File: config.mk
export PLATFORM = asap7
export DESIGN_NAME = result_reader
export DESIGN_NICKNAME = d
export VERILOG_FILES = /design/src/rtl/matrix_pkg.sv /design/src/rtl/result_skid_buf.sv /design/src/rtl/result_reader.sv
export SDC_FILE = /design/constraint.sdc
export NUM_CORES = 1
export LEC_CHECK = 0
export ABC_AREA = 1
export BUFFER_PORTS_ARGS = -buffer_cell BUFx2_ASAP7_75t_R
export CAP_MARGIN = 20
export CORE_UTILIZATION = 25
export CORNER = TC
export DETAILED_ROUTE_END_ITERATION = 8
export HOLD_SLACK_MARGIN = 8.0
export SETUP_SLACK_MARGIN = 5.0
export SLEW_MARGIN = 5
export SYNTH_ARGS = -nofsm -noshare
export SYNTH_HDL_FRONTEND = slang
export SYNTH_HIERARCHICAL = 1
export SYNTH_MINIMUM_KEEP_SIZE = 0
export SYNTH_SLANG_ARGS = --single-unit
File: constraint.sdc
# times in ps, capacitances in fF
create_clock -name clk -period 390 [get_ports clk]
set_input_delay 19.5 -clock clk [delete_from_list [all_inputs] [get_ports clk]]
set_output_delay 19.5 -clock clk [all_outputs]
set_load 5 [all_outputs]
File: src/rtl/matrix_pkg.sv
// Shared matrix-unit definitions: default geometry of the result matrix and
// the readout FSM state encoding used by the multiplier, result RAM and reader.
package matrix_pkg;

    localparam int MAT_DEPTH  = 64;
    localparam int MAT_DATA_W = 19;
    localparam int MAT_ADDR_W = 6;

    typedef enum logic [1:0] {
        ST_IDLE  = 2'd0,
        ST_READ  = 2'd1,
        ST_DRAIN = 2'd2,
        ST_DONE  = 2'd3
    } reader_state_t;

endpackage

File: src/rtl/result_skid_buf.sv
// Two-entry FIFO between the result RAM read port and the streaming output.
// The head entry never moves while it is not popped, so stalled outputs stay stable.
module result_skid_buf #(
    parameter int WIDTH = 26
) (
    input  logic             clk,
    input  logic             reset,
    input  logic             i_clear,
    input  logic             i_push,
    input  logic [WIDTH-1:0] i_pushData,
    input  logic             i_pop,
    output logic [WIDTH-1:0] o_headData,
    output logic [1:0]       o_count
);

    logic [WIDTH-1:0] r_mem [2];
    logic             r_rdPtr;
    logic             r_wrPtr;
    logic [1:0]       r_count;
    logic             w_push;
    logic             w_pop;

    assign w_pop  = i_pop && (r_count != 2'd0);
    assign w_push = i_push && ((r_count != 2'd2) || w_pop);

    // Entry storage is cleared on reset so the streamed outputs read as zero.
    always_ff @(posedge clk or posedge reset) begin
        if (reset) begin
            r_mem[0] <= '0;
            r_mem[1] <= '0;
            r_rdPtr  <= 1'b0;
            r_wrPtr  <= 1'b0;
            r_count  <= 2'd0;
        end else if (i_clear) begin
            r_rdPtr  <= 1'b0;
            r_wrPtr  <= 1'b0;
            r_count  <= 2'd0;
        end else begin
            if (w_push) begin
                r_mem[r_wrPtr] <= i_pushData;
                r_wrPtr        <= ~r_wrPtr;
            end
            if (w_pop) begin
                r_rdPtr <= ~r_rdPtr;
            end
            r_count <= r_count + 2'(w_push) - 2'(w_pop);
        end
    end

    assign o_headData = r_mem[r_rdPtr];
    assign o_count    = r_count;

endmodule

File: src/rtl/result_reader.sv
// Streams every word of the external result RAM, in address order, over a
// valid/ready interface while accumulating a signed checksum of the pass.
module result_reader
    import matrix_pkg::*;
#(
    parameter int DEPTH  = MAT_DEPTH,
    parameter int DATA_W = MAT_DATA_W,
    parameter int ADDR_W = MAT_ADDR_W
) (
    input  logic                     clk,
    input  logic                     reset,
    input  logic                     start,
    output logic                     rd_en,
    output logic [ADDR_W-1:0]        rd_addr,
    input  logic [DATA_W-1:0]        rd_data,
    output logic [DATA_W-1:0]        out_data,
    output logic [ADDR_W-1:0]        out_index,
    output logic                     out_valid,
    input  logic                     out_ready,
    output logic                     out_last,
    output logic                     busy,
    output logic                     done,
    output logic [DATA_W+ADDR_W-1:0] checksum
);

    localparam int BUF_W  = DATA_W + ADDR_W + 1;
    localparam int CSUM_W = DATA_W + ADDR_W;
    localparam logic [ADDR_W-1:0] LAST_ADDR = ADDR_W'(DEPTH - 1);

    reader_state_t     r_state;
    reader_state_t     w_nextState;
    logic [ADDR_W-1:0] r_addr;
    logic [ADDR_W-1:0] r_inflightAddr;
    logic              r_inflight;
    logic [CSUM_W-1:0] r_checksum;

    logic [BUF_W-1:0]  w_pushData;
    logic [BUF_W-1:0]  w_headData;
    logic [1:0]        w_count;
    logic [DATA_W-1:0] w_headWord;
    logic [ADDR_W-1:0] w_headIdx;
    logic              w_headLast;
    logic              w_active;
    logic              w_start;
    logic              w_outValid;
    logic              w_pop;
    logic              w_issueOk;
    logic              w_rdEn;

    assign w_active   = (r_state == ST_READ) || (r_state == ST_DRAIN);
    assign w_start    = start && !w_active;
    assign {w_headLast, w_headIdx, w_headWord} = w_headData;
    assign w_outValid = w_active && (w_count != 2'd0);
    assign w_pop      = w_outValid && out_ready;

    // A read is only issued if its word is guaranteed a free buffer slot on arrival.
    assign w_issueOk  = (3'(w_count) + 3'(r_inflight) - 3'(w_pop)) < 3'd2;
    assign w_rdEn     = (r_state == ST_READ) && w_issueOk;
    assign w_pushData = {(r_inflightAddr == LAST_ADDR), r_inflightAddr, rd_data};

    result_skid_buf #(
        .WIDTH(BUF_W)
    ) u_skidBuf (
        .clk       (clk),
        .reset     (reset),
        .i_clear   (w_start),
        .i_push    (r_inflight),
        .i_pushData(w_pushData),
        .i_pop     (w_pop),
        .o_headData(w_headData),
        .o_count   (w_count)
    );

    always_comb begin
        w_nextState = r_state;
        case (r_state)
            ST_IDLE:  if (start) w_nextState = ST_READ;
            ST_READ:  if (w_rdEn && (r_addr == LAST_ADDR)) w_nextState = ST_DRAIN;
            ST_DRAIN: if (w_pop && w_headLast) w_nextState = ST_DONE;
            ST_DONE:  if (start) w_nextState = ST_READ;
            default:  w_nextState = ST_IDLE;
        endcase
    end

    // A fresh pass clears the address counter and checksum; the buffer clears alongside.
    always_ff @(posedge clk or posedge reset) begin
        if (reset) begin
            r_state        <= ST_IDLE;
            r_addr         <= '0;
            r_inflight     <= 1'b0;
            r_inflightAddr <= '0;
            r_checksum     <= '0;
        end else begin
            r_state        <= w_nextState;
            r_inflight     <= w_rdEn;
            r_inflightAddr <= r_addr;
            if (w_start) begin
                r_addr     <= '0;
                r_checksum <= '0;
            end else begin
                if (w_rdEn) begin
                    r_addr <= r_addr + ADDR_W'(1);
                end
                if (w_pop) begin
                    r_checksum <= r_checksum + {{ADDR_W{w_headWord[DATA_W-1]}}, w_headWord};
                end
            end
        end
    end

    assign rd_en     = w_rdEn;
    assign rd_addr   = r_addr;
    assign out_data  = w_headWord;
    assign out_index = w_headIdx;
    assign out_valid = w_outValid;
    assign out_last  = w_outValid && w_headLast;
    assign busy      = w_active;
    assign done      = (r_state == ST_DONE);
    assign checksum  = r_checksum;

endmodule

File: asap7_excerpts/config.mk
# From asap7/config.mk (excerpt)
# A value set with ?= is a default, which the design's own settings replace.
export DONT_USE_CELLS          = *x1p*_ASAP7* *xp*_ASAP7*
export DONT_USE_CELLS          += SDF* ICG*
export PLACE_DENSITY ?= 0.60
export MIN_ROUTING_LAYER       ?= M2
export MIN_CLK_ROUTING_LAYER   ?= M4
export MAX_ROUTING_LAYER       ?= M7
File: asap7_excerpts/tech.lef
# From asap7/lef/asap7_tech_1x_201209.lef (excerpt)
LAYER M1
  TYPE ROUTING ;
  DIRECTION VERTICAL ;
  PITCH 0.036 ;
  WIDTH 0.018 ;
END M1
LAYER M2
  TYPE ROUTING ;
  DIRECTION HORIZONTAL ;
  WIDTH 0.018 ;
  PITCH 0.045 0.036 ;
END M2
LAYER M3
  TYPE ROUTING ;
  DIRECTION VERTICAL ;
  PITCH 0.036 ;
  WIDTH 0.018 ;
END M3
LAYER M4
  TYPE ROUTING ;
  DIRECTION HORIZONTAL ;
  PITCH 0.048 ;
  WIDTH 0.024 ;
END M4
LAYER M5
  TYPE ROUTING ;
  DIRECTION VERTICAL ;
  PITCH 0.048 ;
  WIDTH 0.024 ;
END M5
LAYER M6
  TYPE ROUTING ;
  DIRECTION HORIZONTAL ;
  PITCH 0.064 ;
  WIDTH 0.032 ;
END M6
LAYER M7
  TYPE ROUTING ;
  DIRECTION VERTICAL ;
  PITCH 0.064 ;
  WIDTH 0.032 ;
  TYPE ROUTING ;
  DIRECTION VERTICAL ;
END M7
# From asap7/lef/asap7sc7p5t_28_R_1x_220121a.lef (excerpt)
SITE asap7sc7p5t
  CLASS CORE ;
  SIZE 0.054 BY 0.270 ;
END asap7sc7p5t
File: asap7_excerpts/setRC.tcl
# From asap7/setRC.tcl (excerpt)
# Resistance in kohm and capacitance in fF, per um of wire. Final timing uses extracted values instead.
set_layer_rc -layer M2 -resistance 4.62311E-02 -capacitance 1.84542E-01
set_layer_rc -layer M3 -resistance 3.63251E-02 -capacitance 1.53955E-01
set_layer_rc -layer M4 -resistance 2.03083E-02 -capacitance 1.89434E-01
set_layer_rc -layer M5 -resistance 1.93005E-02 -capacitance 1.71593E-01
set_layer_rc -layer M6 -resistance 1.18619E-02 -capacitance 1.76146E-01
set_layer_rc -layer M7 -resistance 1.25311E-02 -capacitance 1.47030E-01
set_wire_rc -signal -resistance 3.23151E-02 -capacitance 1.73323E-01
set_wire_rc -clock -resistance 5.13971E-02 -capacitance 1.44549E-01
File: asap7_excerpts/cells.lib
/* An excerpt, not the whole library; the values are those that the flow read. Cells: for some kinds
   of gate, the type with the most instances after synthesis (run 1). Some cells of the worst setup
   path after synthesis (run 1) are included. Some of that path's arcs have their delay table, in
   full. Of an arc's conditions, only those that set its delay on the path are kept. All files have
   the units and conditions of the first. Other cells, attributes and tables are omitted. */
/* asap7/lib/NLDM/asap7sc7p5t_AO_RVT_TT_nldm_211120.lib.gz */
library (asap7sc7p5t_AO_RVT_TT_nldm_211120) {
  delay_model : table_lookup;
  capacitive_load_unit (1,ff);
  leakage_power_unit : "1pW";
  time_unit : "1ps";
  voltage_unit : "1V";
  nom_temperature : 25;
  nom_voltage : 0.7;
  operating_conditions (PVT_0P7V_25C) {
    process : 1;
    temperature : 25;
    voltage : 0.7;
  }
  lu_table_template (delay_template_7x7_x1) {
    variable_1 : input_net_transition;
    variable_2 : total_output_net_capacitance;
  }
  cell (AO21x1_ASAP7_75t_R) {
    area : 0.08748;
    pin (Y) {
      direction : output;
      function : "(A1 * A2) + (B)";
      max_capacitance : 46.08;
      timing () {
        related_pin : "B";
        timing_sense : positive_unate;
        timing_type : combinational;
        when : "(!A1 * A2)";
        cell_rise (delay_template_7x7_x1) {
          index_1 ("5, 10, 20, 40, 80, 160, 320");
          index_2 ("0.72, 1.44, 2.88, 5.76, 11.52, 23.04, 46.08");
          values ( \
            "13.7514, 16.8361, 22.6744, 34.1131, 56.8478, 102.229, 192.947", \
            "15.5146, 18.6053, 24.4576, 35.9069, 58.6537, 104.035, 194.757", \
            "18.483, 21.5831, 27.4473, 38.9215, 61.6826, 107.088, 197.803", \
            "22.6296, 25.7789, 31.7062, 43.225, 65.9805, 111.4, 202.116", \
            "28.2606, 31.4882, 37.377, 48.9099, 71.7842, 117.224, 207.939", \
            "35.554, 38.9825, 44.9759, 56.4801, 79.2972, 124.937, 215.767", \
            "44.4972, 48.3504, 54.6345, 66.1689, 88.9844, 134.457, 225.524" \
          );
        }
      }
    }
    pin (A1) {
      direction : input;
      capacitance : 0.556025;
    }
    pin (A2) {
      direction : input;
      capacitance : 0.57002;
    }
    pin (B) {
      direction : input;
      capacitance : 0.570737;
    }
  }
}
/* asap7/lib/NLDM/asap7sc7p5t_INVBUF_RVT_TT_nldm_220122.lib.gz */
library (asap7sc7p5t_INVBUF_RVT_TT_nldm_211120) {
  cell (INVx1_ASAP7_75t_R) {
    area : 0.04374;
    leakage_power () {
      value : 51.1588;
    }
    pin (Y) {
      direction : output;
      function : "!A";
      max_capacitance : 46.08;
    }
    pin (A) {
      direction : input;
      capacitance : 0.619928;
    }
  }
}
/* asap7/lib/NLDM/asap7sc7p5t_OA_RVT_TT_nldm_211120.lib.gz */
library (asap7sc7p5t_OA_RVT_TT_nldm_211120) {
  lu_table_template (delay_template_7x7_x1) {
    variable_1 : input_net_transition;
    variable_2 : total_output_net_capacitance;
  }
  cell (OAI21x1_ASAP7_75t_R) {
    area : 0.11664;
    pin (Y) {
      direction : output;
      function : "(!A1 * !A2) + (!B)";
      max_capacitance : 46.08;
      timing () {
        related_pin : "A1";
        timing_sense : negative_unate;
        timing_type : combinational;
        cell_rise (delay_template_7x7_x1) {
          index_1 ("5, 10, 20, 40, 80, 160, 320");
          index_2 ("0.72, 1.44, 2.88, 5.76, 11.52, 23.04, 46.08");
          values ( \
            "10.3316, 13.1814, 18.8372, 30.0249, 52.3277, 96.8692, 185.869", \
            "11.8486, 14.727, 20.4185, 31.5702, 53.9106, 98.4307, 187.404", \
            "14.9952, 18.023, 23.7343, 34.8714, 57.1136, 101.681, 190.586", \
            "19.4931, 23.4895, 30.292, 41.7025, 63.7443, 108.134, 197.146", \
            "25.6414, 30.8957, 39.9554, 54.438, 77.4349, 121.961, 210.727", \
            "34.0132, 41.0289, 53.0984, 72.1754, 102.44, 149.52, 238.686", \
            "46.4748, 55.475, 71.1027, 96.6761, 136.315, 198.535, 293.891" \
          );
        }
      }
    }
    pin (A1) {
      direction : input;
      capacitance : 1.1124;
    }
    pin (A2) {
      direction : input;
      capacitance : 0.952497;
    }
    pin (B) {
      direction : input;
      capacitance : 1.25069;
    }
  }
}
/* asap7/lib/NLDM/asap7sc7p5t_SEQ_RVT_TT_nldm_220123.lib */
library (asap7sc7p5t_SEQ_RVT_TT_nldm_220123) {
  lu_table_template (delay_template_7x7) {
    variable_1 : input_net_transition;
    variable_2 : total_output_net_capacitance;
  }
  cell (DFFASRHQNx1_ASAP7_75t_R) {
    area : 0.37908;
    leakage_power () {
      value : 288.555;
    }
    pin (QN) {
      direction : output;
      function : "IQN";
      max_capacitance : 46.08;
      timing () {
        related_pin : "CLK";
        timing_sense : non_unate;
        timing_type : rising_edge;
        cell_fall (delay_template_7x7) {
          index_1 ("5, 10, 20, 40, 80, 160, 320");
          index_2 ("0.72, 1.44, 2.88, 5.76, 11.52, 23.04, 46.08");
          values ( \
            "52.3163, 58.133, 67.2161, 80.6453, 102.26, 141.037, 216.121", \
            "54.0278, 59.8579, 68.9454, 82.3745, 103.994, 142.767, 217.848", \
            "57.3852, 63.2169, 72.3062, 85.7377, 107.359, 146.133, 221.215", \
            "63.0432, 68.8819, 77.9739, 91.4094, 113.046, 151.79, 226.828", \
            "71.2421, 77.1001, 86.1947, 99.6339, 121.274, 160.028, 235.072", \
            "82.509, 88.3227, 97.4044, 110.844, 132.466, 171.227, 246.26", \
            "97.6352, 103.419, 112.47, 125.896, 147.549, 186.348, 261.403" \
          );
        }
      }
    }
    pin (CLK) {
      direction : input;
      capacitance : 0.462899;
    }
    pin (D) {
      direction : input;
      capacitance : 0.561679;
    }
    pin (RESETN) {
      direction : input;
      capacitance : 0.73979;
    }
    pin (SETN) {
      direction : input;
      capacitance : 1.07945;
    }
    ff (IQN,IQNN) {
      clear : "!SETN";
      clocked_on : "CLK";
      next_state : "!D";
      preset : "!RESETN";
    }
  }
}
/* asap7/lib/NLDM/asap7sc7p5t_SIMPLE_RVT_TT_nldm_211120.lib.gz */
library (asap7sc7p5t_SIMPLE_RVT_TT_nldm_211120) {
  cell (NOR2x1_ASAP7_75t_R) {
    area : 0.08748;
    leakage_power () {
      value : 82.0628;
    }
    pin (Y) {
      direction : output;
      function : "(!A * !B)";
      max_capacitance : 46.08;
    }
    pin (A) {
      direction : input;
      capacitance : 1.00136;
    }
    pin (B) {
      direction : input;
      capacitance : 1.01718;
    }
  }
}
# After elaboration in Yosys (flattened, before gate mapping)

Cells that the tools add are included.

Eq/ne operators: 9
$add $sub $neg: 6
Reductions and logical operators: 22
Bitwise operators: 5
Mux-type cells: 19
Magnitude comparators: 4

Operators with widths:

| kind                                                      | number |
|---|---|
| 2-to-1 mux 26 bit                                         | 4 |
| bitwise mux 52 bit                                        | 1 |
| 2-to-1 mux 25 bit                                         | 2 |
| demux 26 bit (select 1 bit)                               | 1 |
| adder 25 bit                                              | 1 |
| == test 6 bit (second input constant)                     | 2 |
| 2-to-1 mux 6 bit                                          | 2 |
| logical AND 1 bit                                         | 10 |
| nonzero test 2 bit                                        | 5 |
| 2-to-1 mux 2 bit                                          | 4 |
| adder 6 x 1 -> 6 bit (second input constant)              | 1 |
| inequality test 2 x 1 -> 1 bit (second input constant)    | 3 |
| one-hot mux 2 bit (3 select lines)                        | 1 |
| == test 2 bit (second input constant)                     | 2 |
| greater-or-equal comparator 2 bit (second input constant) | 2 |
| 2-to-1 mux 1 bit                                          | 4 |
| NOT 1 -> 2 bit                                            | 2 |
| adder 2 x 1 -> 3 bit                                      | 1 |
| < comparator 3 x 2 -> 1 bit (second input constant)       | 1 |
| NOT 1 bit                                                 | 3 |
| AND reduction 3 bit                                       | 1 |
| subtractor 3 x 1 -> 3 bit                                 | 1 |
| adder 2 x 1 -> 2 bit                                      | 1 |
| == test 2 x 1 -> 1 bit (second input constant)            | 1 |
| 8 further kinds                                           | 9 |

Output and inout bits: 61
Register bits after elaboration: 96
Logic and storage cells: 75
Input port bits: 23

# Longest topological paths before layout

Gate-level depths: netlist (run 1).

Depth after elaboration: 10
Depth in mapped cells: 15

# Modules after synthesis

Netlist (run 1), hierarchy kept.

By module, submodules not included:

| module          | instances | cells an instance | area an instance (um^2) | seq. area each (um^2) |
|---|---|---|---|---|
| result_reader   | 1         | 478               | 57.008                  | 15.163 |
| result_skid_buf | 1         | 285               | 41.582                  | 21.228 |

# Worst setup path after synthesis (run 1)

No wires, ideal clock.

Path type: register to register
From: reg u_skidBuf.r_rdPtr
To: reg r_checksum[24], in the netlist checksum[24]
Setup slack: -38.0 ps
Buffers on the path: 2
Stages on the path, launching flop included: 16
Required time: 366.9 ps
Arrival time: 404.8 ps
Path through: DFFASRHQNx1 -> BUFx2 -> BUFx2 -> NOR2x1 -> AO21x1 -> XNOR2x2 -> INVx1 -> NOR2x1 -> NAND2x1 -> NOR2x1 -> INVx1 -> NOR2x1 -> NAND2x1 -> NAND2x1 -> AND2x2 -> OAI21x1

Longest elaborated chain between the ends: 7

Ends and longest elaborated chain:

| what                                                  | line                  | RTL |
|---|---|---|
| start: declaration                                    | result_skid_buf.sv:17 | `logic r_rdPtr;` |
| start signal: assignment                              | result_skid_buf.sv:44 | `r_rdPtr <= ~r_rdPtr;` |
| NOT 1 -> 2 bit (not written as such)                  | result_skid_buf.sv:50 | `assign o_headData = r_mem[r_rdPtr];` |
| 2-to-1 mux 26 bit (not written as such) (3 in series) | result_skid_buf.sv:50 |  |
| via out_data[16]                                      | result_reader.sv:16   | `output logic [DATA_W-1:0] out_data,` |
| adder 25 bit                                          | result_reader.sv:105  | `r_checksum <= r_checksum + {{ADDR_W{w_headWord[DATA_W-1]}}, w_headWord};` |
| 2-to-1 mux 25 bit                                     | result_reader.sv:104  | `if (w_pop) begin` |
| 2-to-1 mux 25 bit                                     | result_reader.sv:97   | `if (w_start) begin` |
| end signal: assignment                                | result_reader.sv:105  |  |
| end: declaration                                      | result_reader.sv:35   | `logic [CSUM_W-1:0] r_checksum;` |

The timed path passes the listed nets, and every way through them passes these cells. The select of a mux whose other input is x is not followed.
A chain may end at the register's enable or synchronous reset.

# Worst setup path after layout (run 1)

From: reg u_skidBuf.r_rdPtr
To: reg r_checksum[24], in the netlist checksum[24]

Longest elaborated chain between the ends: 7

Ends and longest elaborated chain:

| what                                                  | line |
|---|---|
| NOT 1 -> 2 bit (not written as such)                  | result_skid_buf.sv:50 |
| 2-to-1 mux 26 bit (not written as such) (3 in series) | result_skid_buf.sv:50 |
| adder 25 bit                                          | result_reader.sv:105 |
| 2-to-1 mux 25 bit                                     | result_reader.sv:104 |
| 2-to-1 mux 25 bit                                     | result_reader.sv:97 |

No other way between the ends. The select of a mux whose other input is x is not followed.

# The excerpt's cells in the synthesized netlist (run 1)

Cells by type:

| cell type        | number | area of all instances (um^2) |
|---|---|---|
| INVx1            | 125    | 5.468 |
| NOR2x1           | 107    | 9.360 |
| DFFASRHQNx1      | 96     | 36.392 |
| OAI21x1          | 77     | 8.981 |
| AO21x1           | 71     | 6.211 |
| other types (35) | 287    | 32.178 |
| total            | 763    | 98.590 |

# Slew, load and delay along the worst setup path after synthesis (run 1)

No wires, ideal clock.

Path type: register to register
Launch clock arrival: 0.0 ps

Arcs:

| cell type   | arc       | edges        | slew at the input (ps) | fanout | load capacitance (fF) | arc delay (ps) |
|---|---|---|---|---|---|---|
| DFFASRHQNx1 | CLK to QN | rise to fall | 0.0                    | 1      | 0.53                  | 49.1 |
| BUFx2       | A to Y    | fall to fall | 19.5                   | 9      | 6.63                  | 33.3 |
| BUFx2       | A to Y    | fall to fall | 26.6                   | 10     | 10.01                 | 41.4 |
| NOR2x1      | A to Y    | fall to rise | 37.7                   | 1      | 0.56                  | 15.5 |
| AO21x1      | B to Y    | rise to rise | 15.9                   | 3      | 6.93                  | 42.3 |
| XNOR2x2     | B to Y    | rise to fall | 63.9                   | 4      | 3.08                  | 49.6 |
| INVx1       | A to Y    | fall to rise | 18.0                   | 3      | 2.55                  | 19.1 |
| NOR2x1      | B to Y    | rise to fall | 26.2                   | 3      | 3.09                  | 22.5 |
| NAND2x1     | B to Y    | fall to rise | 27.3                   | 3      | 3.09                  | 26.1 |
| NOR2x1      | B to Y    | rise to fall | 36.4                   | 2      | 1.73                  | 20.0 |
| INVx1       | A to Y    | fall to rise | 20.9                   | 1      | 0.96                  | 13.0 |
| NOR2x1      | A to Y    | rise to fall | 14.6                   | 1      | 0.95                  | 12.8 |
| NAND2x1     | A to Y    | fall to rise | 14.3                   | 1      | 0.99                  | 14.8 |
| NAND2x1     | B to Y    | rise to fall | 17.7                   | 2      | 1.48                  | 12.6 |
| AND2x2      | B to Y    | fall to fall | 14.8                   | 1      | 1.10                  | 21.7 |
| OAI21x1     | A1 to Y   | fall to rise | 8.9                    | 1      | 0.56                  | 10.9 |

Arrival time: 404.8 ps
Required time: 366.9 ps
Setup slack: -38.0 ps

==> metrics.csv, run 1 <==
stage,metric,value,unit
synthesis,Syn Std Cell Area,98.6,um^2
clocking,clock buffer depth,2,
routing,1st-pass router iterations,3,
timing,Max-Slew Margin vs Limit,15.8,%
timing,setup tns final,0,ps
place,Routability Congestion,0.554,
floorplanning,std cell rows,73,
place,IO buf count,83,
synthesis,"FFs w/ async S/R, synth",100,%
global_route,total track usage,5.71,%
synthesis,synthesized flop and latch total,96,
finish,synth-to-layout area growth,26.2,%
place,Post-DP HPWL,1.78,mm
synthesis,register area share after synthesis,36.9,%
routing,DR vias,7306,
pwr,worst vdd ir,0.00451,V
synthesis,largest area contributor in the netlist,DFFASRHQNx1,
clocking,CTS sink cnt,96,
critical_path,crit path capture,checksum[24],
critical_path,crit-path cells,BUFx6f -> BUFx12f -> NOR2x2 -> AO21x2 -> BUFx3 -> XNOR2x2 -> AND2x4 -> NAND2x2 -> NOR2x1 -> INVx1 -> NOR2x1 -> NAND2x1 -> NAND2x1 -> AND2x2 -> OAI21x1,
pwr,leakage,89.9,nW
synthesis,syn avg cell area,0.129,um^2
routing,wire length on M2,901,um
routing,wire per inst,1.86,um
timing,Finish-stage setup viols,0,
routing,Post-Route WL,2.26,mm
critical_path,Worst Setup Start Kind,flip-flop,
routing,Detail Route Antenna Nets,0,
clocking,Worst-path clk slew,32,ps
critical_path,Reg2Reg Depth,15,
global_route,vias in the first global route,6751,
timing,Hold Fails Final Rpt,0,
synthesis,Synth Flop Type,DFFASRHQNx1,
timing,RSZ-0062 raised after global routing,true,
outcome,status,"complete, no violations",
timing,skew final,6.02,ps
pwr,PD cells,20600,nW/um^2
critical_path,crit-path leading delay family,simple AND/OR/NAND/NOR gates,
global_route,largest net degree at the start of global routing,57,
finish,"most common cell after layout, fill and taps aside",BUFx2,
clocking,CTS Buf Count,9,
floorplanning,Core Area,391,um^2
finish,Storage cell area,36.4,um^2
clocking,CTS tree,built,
finish,most frequent cells in the layout,"166 x BUFx2, 119 x INVx1, 99 x NOR2x1",
finish,share of cells above drive strength 1,34.2,%
clocking,H-tree levels,3,
synthesis,Cells after Synth,763,
finish,fill count,1895,
finish,area of the multi-input gates,53.9,um^2
critical_path,Worst Path Arrival,430,ps
synthesis,most area-consuming cells after synthesis,"DFFASRHQNx1 37%, NOR2x1 9.5%, OAI21x1 9.1%",
finish,Finished Layout Cells,1217,
timing,max-slew violation count,0,
critical_path,r2r setup slk,13,ps
critical_path,Crit path required time,443,ps
critical_path,Crit Path Class,reg -> reg,
routing,M3 wire length,1.15,mm
clocking,Worst-Skew Late Latency,70,ps
synthesis,Synth Warn #,33,
critical_path,Crit path buffers/inverters,4,
critical_path,crit path from,u_skidBuf/r_rdPtr,
global_route,gr ovfl total,0,
floorplanning,die height,21.9,um
timing,min cycle time layout,377,ps
place,placed cells,1094,
synthesis,post-synth top area share,36.9,%
routing,initial drt markers,115,
synthesis,post-synth cell types,40,
critical_path,worst reg2reg path endpoint,checksum[24],
finish,Antenna Diode Count,0,
min_path,hold crit path type,in -> async,
critical_path,worst-path fanout max,7,
critical_path,Worst Setup End Kind,flip-flop,
floorplanning,die area,478,um^2
timing,worst-margin pin slew,270,ps
routing,M4 routed WL,172,um
critical_path,CP peak stage delay,69,ps
critical_path,Reg-to-Reg Start,u_skidBuf/r_rdPtr,
timing,final worst-path cycle share,96.7,%
floorplanning,Initial Util,25.2,%
global_route,first-pass GRT wire length,3.48,mm
routing,Vias/cell,6.00,
floorplanning,Horiz. Die Dim,21.9,um
critical_path,WP depth,15,
finish,Final nets,1090,
timing,Fmax,2.65,GHz
clocking,root buf cell,BUFx4,
critical_path,slowest library cell on the worst path,DFFASRHQNx1,
routing,DRC viols,0,
flow_run,max_cap viols,0,
floorplanning,# IOs,84,
==> cells by family after synthesis <==
family,count (synthesis),synth area share [%]
AOI/OAI and AO/OA,214,23.4
DFF,96,36.9
and+or+nand+nor,259,24.7
other,2,0.0887
xor gates and xnor gates,33,5.38
buffers and inverters,157,9.20
adders and majority gates,2,0.340
==> cells in the mapped netlist, drive strengths merged, types with 4 or more instances <==
library cell,count
INV,133
NOR2,109
NAND2,104
DFFASRHQN,96
OAI21,77
AO21,72
AOI21,42
BUF,24
AND2,22
XOR2,20
XNOR2,13
OA21,7
AO32,6
OAI22,6
OR3,6
AND3,5
OR2,5
NAND3,4
==> report_power, final <==
part	internal, mW	total [mW]	leakage (nW)	switching [mW]
Sequential	0.422	0.530	15.6	0.108
Clock	0.0702	0.184	2.36	0.114
Combinational	0.750	1.85	71.9	1.10
==> metrics by stage <==
step	setup WS (ps)	util (%)	hold WS [ps]	total power [mW]	cell area, um^2
floorplan	-0.975	-	26.2	1.96	103
global route	0.863	31.9	9.11	2.68	124
detailed placement	7.43	29.0	47.0	2.23	113
global placement	7.62	29.0	47.0	2.22	113
finish	12.9	31.9	11.6	2.56	124
CTS	5.92	31.1	10.3	2.47	122
==> worst reg2reg max path, stage by stage (launching register included) <==
cell and delay (ps):
DFFASRHQNx1 69, BUFx6f 27, BUFx12f 22, NOR2x2 10, AO21x2 30, BUFx3 26, XNOR2x2 37, AND2x4 23
NAND2x2 14, NOR2x1 15, INVx1 14, NOR2x1 13, NAND2x1 13, NAND2x1 13, AND2x2 23, OAI21x1 11
==> layout make-up <==
cell class                 count  share of cell area (%)
clock inverter                 5                   0.457
multi-input combinational    508                    43.3
inverter                     133                    4.93
tap                          146                    3.42
timing repair buffer         222                    14.2
sequential                    96                    29.2
clock buffer                  11                    1.04
tie                           96                    3.37
==> flip-flops by register name, summed over array words and instances (netlist names) <==
name / flops
u_skidBuf/r_wrPtr: 1
r_state: 2
u_skidBuf/r_rdPtr: 1
r_inflight: 1
u_skidBuf/o_count: 2
u_skidBuf/r_mem: 52
checksum: 25
r_inflightAddr: 6
rd_addr: 6
==> worst min-delay path by stage <==
stage | from | endpoint | slack, ps | cells after the start
floorplan | rd_data[0] | u_skidBuf/r_mem[26] | 26 | 2
global placement | rd_data[18] | u_skidBuf/r_mem[18] | 47 | 2
detailed placement | rd_data[9] | u_skidBuf/r_mem[9] | 47 | 2
CTS | reset | r_inflightAddr[1] | 10 | 4
global route | reset | rd_addr[1] | 9 | 4
finish | reset | rd_addr[0] | 12 | 4
==> layer usage <==
metal  vias up  track usage, %  part of all wire (%)
M7           -               0                     0
M6           0               0                     0
M5           0           0.901                   1.6
M4          45            1.94                   7.6
M3         294            12.0                    51
M2        4069            12.8                    40
M1        2898               -                     -
==> repair_timing <==
action	in CTS	in global routing
resized for setup	3	26
hold endpoints to repair	60	0
endpoints found under the setup margin	2	14
pin swaps	1	28
gates cloned	0	2
setup buffers	4	19
hold buffers	82	0
Note: power is estimated with default switching activity, not from simulation.
==> inputs of run 2 (changes only) <==
--- a/config.mk
+++ b/config.mk
@@ -8,5 +8,5 @@
 export ABC_AREA = 1
 export BUFFER_PORTS_ARGS = -buffer_cell BUFx2_ASAP7_75t_R
-export CAP_MARGIN = 20
+export CORE_MARGIN = 1.2
 export CORE_UTILIZATION = 25
 export CORNER = TC
==> constraint.sdc (replaced) <==
# times in ps, capacitances in fF
create_clock -name clk -period 390 [get_ports clk]
set_input_delay 19.5 -clock clk [delete_from_list [all_inputs] [get_ports clk]]
set_output_delay 19.5 -clock clk [all_outputs]
set_load 1 [all_outputs]
==> run 2 against run 1 <==
Against the previous run:
- count of clock-buffer cells in the layout grew 2
- sequential cell count is the same
- total power shrank 2.7%
- cell area grew 1.7%
- hold slack gained 7.3 ps
- clock skew shrank 0.93 ps
- critical path depth shrank 2
==> metrics.csv, run 2 (synthesis gave the netlist of run 1 again) <==
stage,metric,value,unit
floorplanning,die height,22.3,um
floorplanning,# IOs,84,
place,Routability Congestion,0.563,
critical_path,CP peak stage delay,77,ps
global_route,gr ovfl total,0,
place,placed cell areas,114,um^2
pwr,worst vdd ir,0.00529,V
global_route,GR peak layer,M2,
critical_path,r2r setup slk,9,ps
pwr,leakage,93.3,nW
min_path,hold endpoint,r_state[1],
finish,Storage cell area,36.4,um^2
critical_path,CP most frequent cell,NAND2x1,
floorplanning,Initial Util,25.7,%
routing,1st-pass router iterations,2,
critical_path,crit-path cells,BUFx6f -> BUFx6f -> NOR2x1 -> AO21x1 -> XOR2x2 -> NOR2x2 -> NAND2x1 -> NAND2x1 -> AO21x2 -> NAND2x1 -> NAND2x1 -> AND2x2 -> OAI21x1,
place,placed cells,1095,
place,Post-DP HPWL,1.78,mm
routing,Detail Route Antenna Nets,0,
global_route,total track usage,5.57,%
finish,area of the multi-input gates,54.0,um^2
clocking,root buf cell,BUFx4,
min_path,min-delay src,start,
timing,max-slew violation count,0,
routing,Vias/cell,6.03,
pwr,clock power share,7.7,%
timing,Fmax,2.62,GHz
critical_path,Worst Path Arrival,433,ps
finish,final core utilization,32.9,%
routing,wire per inst,1.86,um
global_route,first-pass GRT wire length,3.56,mm
timing,Finish-stage setup viols,0,
clocking,CTS tree,built,
critical_path,Crit Path Class,reg -> reg,
global_route,grt M4 use,1.72,%
floorplanning,die area,495,um^2
floorplanning,std cell rows,72,
finish,synth-to-layout area growth,28.3,%
timing,skew final,5.10,ps
timing,smallest hold slack,18.9,ps
critical_path,Worst Setup Start Kind,flip-flop,
outcome,status,"complete, no violations",
timing,min cycle time layout,381,ps
pwr,Gate power share,71.1,%
floorplanning,Core Area,384,um^2
clocking,CTS Buf Count,9,
critical_path,Worst Setup End Kind,flip-flop,
pwr,Int Power,1.30,mW
global_route,GR M3 Demand/Resource,11.5,%
timing,Hold Fails Final Rpt,0,
finish,"most common cell after layout, fill and taps aside",BUFx2,
global_route,largest net degree at the start of global routing,43,
pwr,PD cells,19700,nW/um^2
critical_path,worst-path fanout max,8,
finish,share of cells above drive strength 1,35.8,%
critical_path,Reg2Reg Depth,13,
place,worst slack at placement,2.84,ps
clocking,H-tree levels,3,
timing,worst-margin pin slew,162,ps
finish,Biggest register,u_skidBuf/r_mem,
clocking,clock buffer depth,2,
finish,max reg flops,52,
global_route,grt M2 use,12.8,%
timing,Max-Slew Margin vs Limit,49.2,%
critical_path,worst reg2reg path endpoint,checksum[24],
timing,setup tns final,0,ps
clocking,Worst-path clk slew,31,ps
finish,Final nets,1110,
finish,Finished Layout Cells,1235,
min_path,hold crit path type,in -> reg,
routing,Post-Route WL,2.29,mm
global_route,vias in the first global route,6750,
clocking,CTS sink cnt,96,
min_path,hold path depth,6,
routing,DRC viols,0,
finish,Final Cell Area,127,um^2
clocking,Worst-Skew Late Latency,70,ps
finish,Antenna Diode Count,0,
finish,most frequent cells in the layout,"167 x BUFx2, 115 x INVx1, 101 x NOR2x1",
timing,final worst slack,8.88,ps
critical_path,Reg-to-Reg Start,u_skidBuf/r_rdPtr,
floorplanning,Horiz. Die Dim,22.3,um
pwr,switching part of the total,47.9,%
finish,fill count,1880,
timing,RSZ-0062 raised after global routing,true,
place,IO buf count,83,
critical_path,slowest library cell on the worst path,DFFASRHQNx1,
critical_path,Crit path required time,442,ps
flow_run,max_cap viols,0,
routing,initial drt markers,83,
routing,DR vias,7449,
pwr,Reg power frac,21.2,%
timing,final worst-path cycle share,97.7,%
pwr,Overall Power,2.49,mW
pwr,NetSw,1.20,mW
run 2: cell types whose count changed in the layout (fill, tap and decap cells not counted), sizes merged:
cell | previous run | this run
BUF | 233 | 255
INV | 138 | 136
run 2: critical path: cells and delay by family, from the launching register on:
kind	cells	cell delay, ps
and+or+nand+nor	7	109
DFF	1	77
AOI/OAI and AO/OA	3	74
buffers and inverters	2	53
xor gates and xnor gates	1	47
run 2: how the worst max path moves through the flow:
stage / end / startpoint / depth (start not counted)
after global routing: checksum[18] / u_skidBuf/r_rdPtr / 12
after global placement: checksum[24] / u_skidBuf/r_rdPtr / 14
final: checksum[24] / u_skidBuf/r_rdPtr / 13
after detailed placement: checksum[24] / u_skidBuf/r_rdPtr / 14
after floorplan: checksum[24] / u_skidBuf/r_rdPtr / 15
after CTS: checksum[24] / u_skidBuf/r_rdPtr / 14
run 2: layout make-up:
class	count	area share [%]
multi-input combinational	508	42.7
sequential	96	28.8
timing repair buffer	242	15.5
inverter	133	4.89
tap	144	3.32
tie	96	3.32
clock buffer	13	1.30
clock inverter	3	0.288
run 2: power groups by stage:
stage	Sequential [mW]	Combinational, mW	Clock [mW]
global placement	0.538	1.56	0
CTS	0.527	1.63	0.197
global route	0.537	1.87	0.205
floorplan	0.519	1.30	0
detailed placement	0.539	1.56	0
finish	0.527	1.77	0.193
run 2: metal layers:
layer,routed length [um],share of wire (%)
M2,932,41
M3,1150,50
M4,163,7.1
M5,42,1.8
M6,0,0
M7,0,0
run 2: repair_timing:
item / in CTS / in global routing
cloned: 0 / 1
endpoints found under the setup margin: 2 / 17
hold buffers: 84 / 0
resized for setup: 5 / 33
setup buffers: 6 / 33
pin swaps: 1 / 39
endpoints found under the hold margin: 83 / 0
